<file path="config.mk">
export PLATFORM = asap7
export DESIGN_NAME = intc_arbiter
export DESIGN_NICKNAME = d
export VERILOG_FILES = /design/src/rtl/intc_arbiter.sv
export SDC_FILE = /design/constraint.sdc
export NUM_CORES = 1
export LEC_CHECK = 0
export ABC_AREA = 1
export BUFFER_PORTS_ARGS = -buffer_cell BUFx2_ASAP7_75t_R
export CORE_UTILIZATION = 43
export CORNER = BC
export DETAILED_ROUTE_END_ITERATION = 10
export GPL_ROUTABILITY_DRIVEN = 0
export GPL_TIMING_DRIVEN = 0
export PLACE_DENSITY = 0.77
export SYNTH_ARGS = -nofsm -noshare
export SYNTH_HDL_FRONTEND = slang
export SYNTH_SLANG_ARGS = --single-unit
</file>
<file path="constraint.sdc">
# times in ps, capacitances in fF
create_clock -name clk -period 190 [get_ports clk]
set_input_delay 9.5 -clock clk [delete_from_list [all_inputs] [get_ports clk]]
set_output_delay 9.5 -clock clk [all_outputs]
set_load 2 [all_outputs]
</file>
<file path="src/rtl/intc_arbiter.sv">
// intc_arbiter: fixed-priority interrupt controller for up to eight sources.
// Each source is edge-detected and latched as pending, gated by MASK, and the
// lowest pending+enabled index is offered to the CPU on INT. The CPU services
// one interrupt at a time; an EOI write ends service.
// Build option: define INTC_SYNC_EN to add a 2-flop synchronizer per source
// (for switch/button inputs); without it irq_src must be synchronous to clk.
// Register window (addr_bus[3:2]): 0 PENDING (W1C), 1 MASK, 2 CAUSE (RO), 3 EOI.
module intc_arbiter #(
   parameter int          NSRC      = 8,
   parameter logic [31:0] BASE_ADDR = 32'hD000_0000
) (
   input  logic            clk,
   input  logic            rstn,
   input  logic [NSRC-1:0] irq_src,
   input  logic            int_ack,
   input  logic [31:0]     addr_bus,
   input  logic            mem_w,
   input  logic [31:0]     Cpu_data2bus,
   output logic [31:0]     intc_rdata,
   output logic            intc_sel,
   output logic            INT,
   output logic [2:0]      int_id,
   output logic            in_service
);

   typedef enum logic [1:0] {
      S_IDLE    = 2'd0,
      S_REQ     = 2'd1,
      S_SERVICE = 2'd2
   } state_t;

   state_t          state, state_nx;
   logic [NSRC-1:0] src_s;
   logic [NSRC-1:0] src_prev;
   logic [NSRC-1:0] src_edge;
   logic [NSRC-1:0] pending;
   logic [NSRC-1:0] mask;
   logic [NSRC-1:0] req;
   logic [NSRC-1:0] w1c_clr;
   logic [NSRC-1:0] ack_clr;
   logic [2:0]      winner;
   logic            wr_en, wr_pend, wr_mask, wr_eoi;
   logic            ack_take;
   logic [31:0]     pend_ext, mask_ext;
   logic            unused_bits;

   // Address bits below the word offset and data bits above NSRC carry no meaning here.
   assign unused_bits = ^{addr_bus[1:0], Cpu_data2bus[31:NSRC]};

   assign intc_sel = (addr_bus[31:4] == BASE_ADDR[31:4]);
   assign wr_en    = mem_w & intc_sel;
   assign wr_pend  = wr_en & (addr_bus[3:2] == 2'd0);
   assign wr_mask  = wr_en & (addr_bus[3:2] == 2'd1);
   assign wr_eoi   = wr_en & (addr_bus[3:2] == 2'd3);

`ifdef INTC_SYNC_EN
   logic [NSRC-1:0] sync_q1, sync_q2;

   // Two-flop synchronizer for asynchronous sources (switches, buttons).
   always_ff @(posedge clk or negedge rstn) begin
      if (!rstn) begin
         sync_q1 <= '0;
         sync_q2 <= '0;
      end else begin
         sync_q1 <= irq_src;
         sync_q2 <= sync_q1;
      end
   end

   assign src_s = sync_q2;
`else
   assign src_s = irq_src;
`endif

   assign src_edge = src_s & ~src_prev;
   assign req      = pending & mask;
   assign ack_take = (state == S_REQ) && int_ack && (req != '0);
   assign w1c_clr  = wr_pend ? Cpu_data2bus[NSRC-1:0] : '0;

   // Priority encoder: scanning downward leaves the lowest set index as winner.
   always_comb begin
      winner = 3'd0;
      for (int i = NSRC - 1; i >= 0; i--) begin
         if (req[i]) winner = 3'(i);
      end
   end

   // One-hot clear for the bit being acknowledged.
   always_comb begin
      ack_clr = '0;
      for (int i = 0; i < NSRC; i++) begin
         ack_clr[i] = ack_take && (winner == 3'(i));
      end
   end

   // Previous-sample register for edge detection.
   always_ff @(posedge clk or negedge rstn) begin
      if (!rstn) src_prev <= '0;
      else       src_prev <= src_s;
   end

   // Pending latch: a same-cycle edge overrides both W1C and acknowledge clears.
   always_ff @(posedge clk or negedge rstn) begin
      if (!rstn) pending <= '0;
      else       pending <= (pending & ~w1c_clr & ~ack_clr) | src_edge;
   end

   // MASK register, enable bit per source.
   always_ff @(posedge clk or negedge rstn) begin
      if (!rstn)        mask <= '0;
      else if (wr_mask) mask <= Cpu_data2bus[NSRC-1:0];
   end

   // In-service ID captured at acknowledge.
   always_ff @(posedge clk or negedge rstn) begin
      if (!rstn)         int_id <= 3'd0;
      else if (ack_take) int_id <= winner;
   end

   // FSM state register.
   always_ff @(posedge clk or negedge rstn) begin
      if (!rstn) state <= S_IDLE;
      else       state <= state_nx;
   end

   // FSM next-state: no nesting, so SERVICE waits only for EOI.
   always_comb begin
      state_nx = state;
      case (state)
         S_IDLE:    if (req != '0) state_nx = S_REQ;
         S_REQ: begin
            if (req == '0)   state_nx = S_IDLE;
            else if (int_ack) state_nx = S_SERVICE;
         end
         S_SERVICE: if (wr_eoi) state_nx = S_IDLE;
         default:   state_nx = S_IDLE;
      endcase
   end

   // FSM outputs decoded from the state register, so INT is a registered request.
   always_comb begin
      INT        = (state == S_REQ);
      in_service = (state == S_SERVICE);
   end

   // Read mux: zero-latency, zero when the window is not selected.
   always_comb begin
      pend_ext             = '0;
      mask_ext             = '0;
      pend_ext[NSRC-1:0]   = pending;
      mask_ext[NSRC-1:0]   = mask;
      intc_rdata           = '0;
      if (intc_sel) begin
         case (addr_bus[3:2])
            2'd0:    intc_rdata = pend_ext;
            2'd1:    intc_rdata = mask_ext;
            2'd2:    intc_rdata = {in_service, 28'b0, int_id};
            default: intc_rdata = '0;
         endcase
      end
   end

endmodule
</file>
## Word-level counts from Yosys, hierarchy flattened

Index checks and enable logic that the tools add are counted.

| storage, ports and cells | value |
|---|---|
| word-level logic and storage cells | 65 |
| register bits | 29 |
| bits of input ports | 76 |
| output and inout bits | 38 |

| operators by class | value |
|---|---|
| reductions and logical operators | 16 |
| bitwise operators | 12 |
| multiplexer cells | 16 |
| equal/unequal tests | 16 |

Operators by type and width:

| kind | number |
|---|---|
| $pmux W32 S3 | 1 |
| $and A8 B8 Y8 | 4 |
| $mux W32 | 1 |
| $eq A28 B28 Y1 const B | 1 |
| $mux W3 | 8 |
| $not A8 Y8 | 3 |
| $eq A3 B3 Y1 const B | 4 |
| $logic_and A1 B1 Y1 | 10 |
| $logic_not A8 Y1 | 1 |
| $mux W2 | 4 |
| $mux W8 | 1 |
| $or A8 B8 Y8 | 1 |
| $reduce_bool A8 Y1 | 1 |
| $eq A2 B2 Y1 const B | 3 |
| $eq A3 B2 Y1 const B | 2 |
| $pmux W2 S3 | 1 |
| $and A1 B1 Y1 | 4 |
| $eq A2 B1 Y1 const B | 2 |
| $logic_not A2 Y1 | 2 |
| $eq A3 B1 Y1 const B | 1 |
| $logic_not A3 Y1 | 1 |
| $ne A3 B2 Y1 const B | 1 |
| $reduce_and A3 Y1 | 1 |
| $ne A2 B1 Y1 const B | 1 |
| $ne A2 B2 Y1 const B | 1 |

## Logic depth before layout (Yosys ltp)

Gate-level depths: netlist (run 1).

| logic depth | value |
|---|---|
| word-level depth | 14 |
| mapped depth | 10 |

## Worst setup path after synthesis (run 1)

Ideal clock, no wire load.

| timing | value |
|---|---|
| path kind | register to register |
| from | register pending[4] |
| to | register pending[7] |
| data arrival time | 160.2 ps |
| path buffers | 0 |
| path slack | 14.6 ps |
| period minus slack after synthesis | 175.4 ps |
| required time | 174.8 ps |
| stages on the path, launching flop included | 10 |
| cell sequence | DFFASRHQNx1 -> NOR2x1 -> NOR2x1 -> INVx1 -> OAI21x1 -> NAND2x1 -> INVx3 -> NAND3x1 -> NOR2x1 -> OAI21x1 |

| between the ends | value |
|---|---|
| longest elaborated chain between the ends | 11 |
| elaborated cells on any way between the ends | 13 |
| classes of those cells | 1 x eq/ne; 5 x mux; 4 x bitwise; 3 x reduce/logical |

Ends and longest elaborated chain:

| element | line | text |
|---|---|---|
| start, declared | 36 | `logic [NSRC-1:0] pending;` |
| start signal, assigned | 105 | `else pending <= (pending & ~w1c_clr & ~ack_clr) \| src_edge;` |
| $and A8 B8 Y8 (*) | 76 | `assign req = pending & mask;` |
| $mux W3 (5 in a row) | 84 | `if (req[i]) winner = 3'(i);` |
| $eq A3 B3 Y1 | 92 | `ack_clr[i] = ack_take && (winner == 3'(i));` |
| $logic_and A1 B1 Y1 (*) | 92 |  |
| $not A8 Y8 (*) | 105 |  |
| $and A8 B8 Y8 (*) | 105 |  |
| $or A8 B8 Y8 (*) | 105 |  |

Mark *: on every way between the ends. The rest lies on a longest branch, timed or not.
A chain may end at the register's enable or synchronous reset.

## Worst setup path in the final report (run 1)

| timing | value |
|---|---|
| from | register pending[5] |
| to | register pending[3] |

| between the ends | value |
|---|---|
| longest elaborated chain between the ends | 12 |
| elaborated cells on any way between the ends | 14 |
| classes of those cells | 1 x eq/ne; 6 x mux; 4 x bitwise; 3 x reduce/logical |

Ends and longest elaborated chain:

| element | line |
|---|---|
| $and A8 B8 Y8 (*) | 76 |
| $mux W3 (6 in a row) | 84 |
| $eq A3 B2 Y1 | 92 |
| $logic_and A1 B1 Y1 (*) | 92 |
| $not A8 Y8 (*) | 105 |
| $and A8 B8 Y8 (*) | 105 |
| $or A8 B8 Y8 (*) | 105 |

Marks and branches as above.

==> results.cfg, run 1 <==
[run]
maxCapViolCount = 0

[timing]
whs_ps = 4.11
skew_ps = 2.75
worstMarginPinSlew_ps = 88.6
min_period_over_period_pct = 97.3
fmax_ghz = 5.41
slew_headroom_pct = 72.3
setup_viol = 0
hold_viol = 0
finalSetupTns_ps = 0
rsz0062_at_grt = no
fin_crit_ps = 185
drv_slew = 0

[logic_synthesis]
yosysSeqAreaShare_pct = 36.2
synthCells = 247
ys_seq_elements = 29
netlist_area_sq_um = 30.3
synth.avg_cell_area_sq_um = 0.123
ys_types = 29
synth_warnings = 1

[clock_tree]
cts_buffers = 5
htreeDepth = 2
cts_buffer_depth = 2
cts_sinks = 29
cts_tree = done
path_clk_slew_ps = 20
clock_latency_ps = 36
root_buffer = BUFx2

[power_and_ir_drop]
pwr_density_cell_mw_per_mm2 = 13100
ir_drop_v = 0.00439
leakage_nw = 23.3

[setup_path]
cp.buffers_inverters = 2
worstSetupStartpointType = flip-flop
crit_chain = NOR2x1 > NOR2x1 > INVx1 > OAI21x1 > NAND2x2 > INVx3 > NAND3x1 > NOR2x1 > OAI21x1
cp_max_fo = 4
critPathTopFamily = simple AND/OR/NAND/NOR gates
regToRegStartpoint = pending[5]$_DFF_PN0_
slowest_delay_ps = 48
cp_slowest_cell = DFFASRHQNx1
timing.critical_path.mode_cell = NOR2x1
end_kind = flip-flop
worstSetupPathType = flip-flop to flip-flop
startpoint = pending[5]$_DFF_PN0_
worst-endpoint-arrival_ps = 207
required_ps = 213

[run_status]
outcome = finished, final reports clean

[grt]
grt_pass1_vias = 2463
grt_pass1_wl_mm = 1.03
grt_max_degree = 30
grt_overflow = 0
grt.total_usage_pct = 7.39

[final_layout]
multi_input_area_sq_um = 15.4
drive_gt1_share_pct = 39.5
seq_area_sq_um = 11.0
final_cell_mix = BUFx2 (136), INVx1 (42), NOR2x1 (41)
n_antenna_cell = 0
n_fill_cell = 399
layout_commonest_cell = BUFx2
num-nets-final = 489
final_util_pct = 63.4
final_cell_area_sq_um = 43.0
syn_to_final_growth_pct = 41.6

[placed_design]
dpl_cell_area_sq_um = 38.9
dpl.hpwl_microns = 507
io_buffers = 64

[floorplanning]
die_h_microns = 10.4
rows = 30
die_area_sq_um = 108
initial_core_util_pct = 44.8
fp.dieW_microns = 10.4
core-area_sq_um = 67.8
io-pin-count = 114

[detailed_routing]
drc = 0
wirelength_microns = 612
first_pass_iters = 3
vias = 2432
ant_nets = 0
drtIter0Drc = 23
via_per_inst = 5.14
routedWlPerCell_microns = 1.29

[hold_path]
holdCritStartpoint = mem_w
holdCritPathClass = input port to flip-flop
-- worst paths after layout --
kind                                    endpoint  slack, ps  cells after the start
setup / recovery            pending[3]$_DFF_PN0_          5                      9
hold / removal              state[1]$_DFFE_PN0P_          4                      4
setup reg to reg            pending[3]$_DFF_PN0_          5                      9
hold reg to reg             pending[1]$_DFF_PN0_         40                      2
max in group asynchronous  int_id[0]$_DFFE_PN0P_        162                      3
min in group asynchronous   pending[4]$_DFF_PN0_          8                      3
-- cells in the mapped netlist --
| master | number | area, sq um |
|---|---|---|
| NAND3x1 | 3 | 0.481 |
| DFFASRHQNx1 | 29 | 11.0 |
| OR3x1 | 1 | 0.0875 |
| OR2x2 | 1 | 0.0875 |
| TIELOx1 | 1 | 0.0437 |
| AO211x2 | 1 | 0.233 |
| INVx3 | 1 | 0.0729 |
| OR5x1 | 1 | 0.117 |
| AOI21x1 | 3 | 0.350 |
| AND3x1 | 4 | 0.350 |
| BUFx3 | 1 | 0.0875 |
| BUFx12f | 1 | 0.262 |
| INVx1 | 42 | 1.84 |
| AND2x2 | 9 | 0.787 |
| AO22x1 | 6 | 0.787 |
| OAI21x1 | 32 | 3.73 |
| OR3x4 | 1 | 0.131 |
| NAND2x1 | 30 | 2.62 |
| AND4x1 | 1 | 0.102 |
| OR4x2 | 1 | 0.117 |
| NAND2x2 | 4 | 0.583 |
| NOR2x1 | 41 | 3.59 |
| NOR2x2 | 2 | 0.292 |
| AO21x1 | 3 | 0.262 |
| BUFx2 | 23 | 1.68 |
| AOI211x1 | 1 | 0.175 |
| AO221x1 | 2 | 0.292 |
| AND2x4 | 1 | 0.146 |
| TIEHIx1 | 1 | 0.0437 |
-- area by class of cell --
type | instances | share of cell area (%)
Multi-Input combinational cell | 148 | 35.8
Sequential cell | 29 | 25.6
Timing Repair Buffer | 109 | 18.5
Tie cell | 52 | 5.29
Buffer | 25 | 4.72
Inverter | 43 | 4.45
Tap cell | 60 | 4.07
Clock buffer | 6 | 1.39
Clock inverter | 1 | 0.170
-- metrics by stage --
stage / power (mW) / instances / setup WS (ps)
6_report: 0.565 / 473 / 5.21
5_1_grt: 0.585 / 473 / 0.362
4_1_cts: 0.567 / 472 / 2.52
3_5_place_dp: 0.397 / 421 / 4.39
3_3_place_gp: 0.394 / 421 / 5.14
2_1_floorplan: 0.346 / 297 / 14.6
-- metal layers --
metal | wire [microns] | share of wire [%] | global-route usage (%) | up-vias
M7 | 0 | 0 | 0 | -
M2 | 198 | 32 | 14.8 | 1184
M4 | 63 | 10 | 2.59 | 67
M6 | 0 | 0 | 0 | 0
M1 | - | - | - | 1025
M3 | 285 | 47 | 14.4 | 156
M5 | 64 | 10 | 4.61 | 0
-- cell families after synthesis --
group / share of synthesized area (%)
flops: 36.2
buf+inv: 13.0
simple gates: 31.3
other cells: 0.288
compound gates: 19.2
-- repair_timing --
| action | CTS | global route |
|---|---|---|
| hold buffers | 44 | 0 |
| endpoints found under the setup margin | 1 | 3 |
| setup buffers | 0 | 1 |
| hold endpoints to repair | 54 | 0 |
| resized for setup | 1 | 0 |
-- sequential cells by signal (all words and copies together) (netlist names) --
name / cells
mask: 8
pending: 8
src_prev: 8
int_id: 3
state: 2
-- where the power goes --
part	total [mW]	switching, mW	internal, mW
Combinational	0.211	0.122	0.0888
Sequential	0.202	0.0116	0.191
Clock	0.152	0.0785	0.0734
-- worst reg2reg max path, stage delays in order, from the launching register on --
cell         delay, ps
DFFASRHQNx1         48
NOR2x1              18
NOR2x1              15
INVx1               10
OAI21x1             11
NAND2x2             18
INVx3               10
NAND3x1             18
NOR2x1              13
OAI21x1             10
Power figures use the tool's default switching activity.
==> run 2: changes to the inputs <==
Settings changed: ABC_AREA 1 to 0, PLACE_DENSITY 0.77 to 0.78.
==> run 2 against run 1 <==
Against the previous run: register-to-register slack is essentially flat; sequential power grew 27%; first-iteration DRC count grew 65%; sequential share of layout area grew 1.3 points; worst setup slack gained 0.76 ps; cell area shrank 5.0%; largest cell class unchanged; total power grew 29%; routed wire length grew 7.8%; synthesized area shrank 7.6%; die area shrank 6.2%; flip-flop and latch count is the same; combinational power grew 31%.
==> results.cfg, run 2 <==
[floorplanning]
io-pin-count = 114
initial_core_util_pct = 44.5
rows = 29
die_area_sq_um = 101
core-area_sq_um = 63.0
die_h_microns = 10.1
fp.dieW_microns = 10.1

[placed_design]
dpl.hpwl_microns = 509
io_buffers = 61

[power_and_ir_drop]
p_total_mw = 0.728
pwr_density_cell_mw_per_mm2 = 17800
leakage_nw = 24.1
ir_drop_v = 0.00456

[detailed_routing]
wl_m3_microns = 309
vias = 2489
routedWlPerCell_microns = 1.48
via_per_inst = 5.58
m2Wirelength_microns = 220
drc = 0
first_pass_iters = 3
ant_nets = 0
wl_m4_microns = 91
drtIter0Drc = 38
wirelength_microns = 660

[setup_path]
end_kind = flip-flop
r2r_slack_ps = 6
slowest_delay_ps = 49
rr_worst_depth = 5
worstSetupStartpointType = flip-flop
worstSetupPathType = flip-flop to flip-flop
startpoint = pending[0]$_DFF_PN0_
rr_endpoint = pending[5]$_DFF_PN0_
crit_chain = OR2x2 > OA211x2 > AO22x1 > AO21x1 > OAI21x1
required_ps = 214
worst-endpoint-arrival_ps = 208
cp_slowest_cell = DFFASRHQNx1
cp_max_fo = 6
regToRegStartpoint = pending[0]$_DFF_PN0_

[logic_synthesis]
ys_async_sr_fraction_pct = 100
yosysMostFrequentCell = DFFASRHQNx1
synth.avg_cell_area_sq_um = 0.127
netlist_area_sq_um = 28.0
synth_ff_type = DFFASRHQNx1
synth_warnings = 1
ys_seq_elements = 29
yosys.area.top_type = DFFASRHQNx1
synth_top_area_share_pct = 39.2
synthTopCellsByArea = DFFASRHQNx1 (39%), NAND2x1 (7.5%), BUFx2 (6.8%), AO21x1 (4.4%), OA21x2 (4.4%)
synthCells = 221
yosysSeqAreaShare_pct = 39.2
synth_common_cells = DFFASRHQNx1 (29), BUFx2 (26), INVx1 (26), NAND2x1 (24), AO21x1 (14)
ys_types = 27

[timing]
fin_crit_ps = 184
drv_slew = 0
finalSetupTns_ps = 0
slew_headroom_pct = 70.7
worstMarginPinSlew_ps = 93.7
min_period_over_period_pct = 96.9
hold_viol = 0
skew_ps = 2.59
rsz0062_at_grt = no
fmax_ghz = 5.43
setup_viol = 0

[final_layout]
reg_top3 = mask: 8 flops, pending: 8 flops, src_prev: 8 flops
syn_to_final_growth_pct = 45.7
num-nets-final = 463
n_antenna_cell = 0
n_fill_cell = 379
final_cell_mix = BUFx2 (136), DFFASRHQNx1 (29), TIEHIx1 (29)
layout_commonest_cell = BUFx2
drive_gt1_share_pct = 48.5

[grt]
grt_max_degree = 30
grt.total_usage_pct = 8.51
grt_pass1_vias = 2494
grt_pass1_wl_mm = 1.09
grt_overflow = 0

[hold_path]
holdCritStartpoint = int_ack
holdCritPathClass = input port to flip-flop
min_path_cells = 4
min_to = state[0]$_DFFE_PN0P_

[clock_tree]
cts_buffers = 5
root_buffer = BUFx2
cts-resized-gates = 0
clock_latency_ps = 37
path_clk_slew_ps = 21
cts_tree = done
cts_buffer_depth = 2
htreeDepth = 2
cts_sinks = 29

[run_status]
outcome = finished, final reports clean

[run]
maxCapViolCount = 0
[run 2: changes by cell type after synthesis, sizes merged, moves of 5 or more]
cell	previous run	this run
AND4	1	10
AO21	3	14
AO22	6	1
BUF	25	30
INV	43	26
NAND2	34	24
NOR2	43	7
OA21	0	12
OA211	0	8
OAI21	32	10
OR4	1	8
[run 2: worst max path at each step]
stage | endpoint | slack [ps] | cells past startpoint
CTS | pending[5]$_DFF_PN0_ | 3 | 5
detailed placement | pending[5]$_DFF_PN0_ | 0.7 | 5
global placement | pending[5]$_DFF_PN0_ | 1 | 5
finish | pending[5]$_DFF_PN0_ | 6 | 5
floorplan | pending[3]$_DFF_PN0_ | 13 | 5
global route | pending[7]$_DFF_PN0_ | 2 | 5
[run 2: kinds of logic (layout without fill, tap and decap cells)]
group,after synthesis,after routing,share of synthesized area (%)
AO/OA/AOI/OAI,55,55,21.8
flip-flops,29,29,39.2
AND/OR/NAND/NOR,79,79,25.8
other,2,52,0.312
buffers and inverters,56,173,12.9
[run 2: where the power goes]
group,leakage [nW],switching [mW],internal [mW],total [mW]
Sequential,3.58,0.0242,0.233,0.257
Combinational,19.8,0.132,0.145,0.277
Clock,0.718,0.0815,0.113,0.194
[run 2: metrics by stage]
stage / worst slack, ps / instance area, sq um / hold WS [ps] / util, % / std cells
after CTS: 3.22 / 40.7 / 3.92 / 64.5 / 444
after floorplan: 12.5 / 30.2 / -7.40 / - / 271
after global routing: 1.65 / 40.8 / 3.00 / 64.8 / 446
after global placement: 1.43 / 36.4 / 11.7 / 57.7 / 390
final: 5.98 / 40.8 / 4.30 / 64.8 / 446
after detailed placement: 0.671 / 36.4 / 11.6 / 57.7 / 390
[run 2: worst max-delay path: cells and delay by family, from the launching register on]
kind,cells,cell delay (ps)
AO/OA/AOI/OAI,4,97
flip-flops,1,49
AND/OR/NAND/NOR,1,25
[run 2: area by class of cell]
cell class                 count  area (sq um)  share of cell area (%)
sequential                    29          11.0                    26.9
inverter                      26          1.14                    2.78
tap                           58          1.69                    4.14
multi-input combinational    134          13.3                    32.7
timing repair buffer         109          8.02                    19.6
tie                           52          2.27                    5.57
buffer                        30          2.48                    6.07
clock buffer                   8         0.904                    2.21
[run 2: what timing repair did]
action	CTS	global route
cloned	0	0
endpoints found under the hold margin	54	0
hold buffers	43	0
setup buffers	3	2
setup endpoints to repair	3	3
[run 2: routing by layer]
metal  vias up  GRT usage (%)  part of all wire (%)
M7           -              0                     0
M6           0              0                     0
M5           0           3.80                   5.9
M4          44           4.18                    14
M3         173           17.0                    47
M2        1262           16.7                    33
M1        1010              -                     -
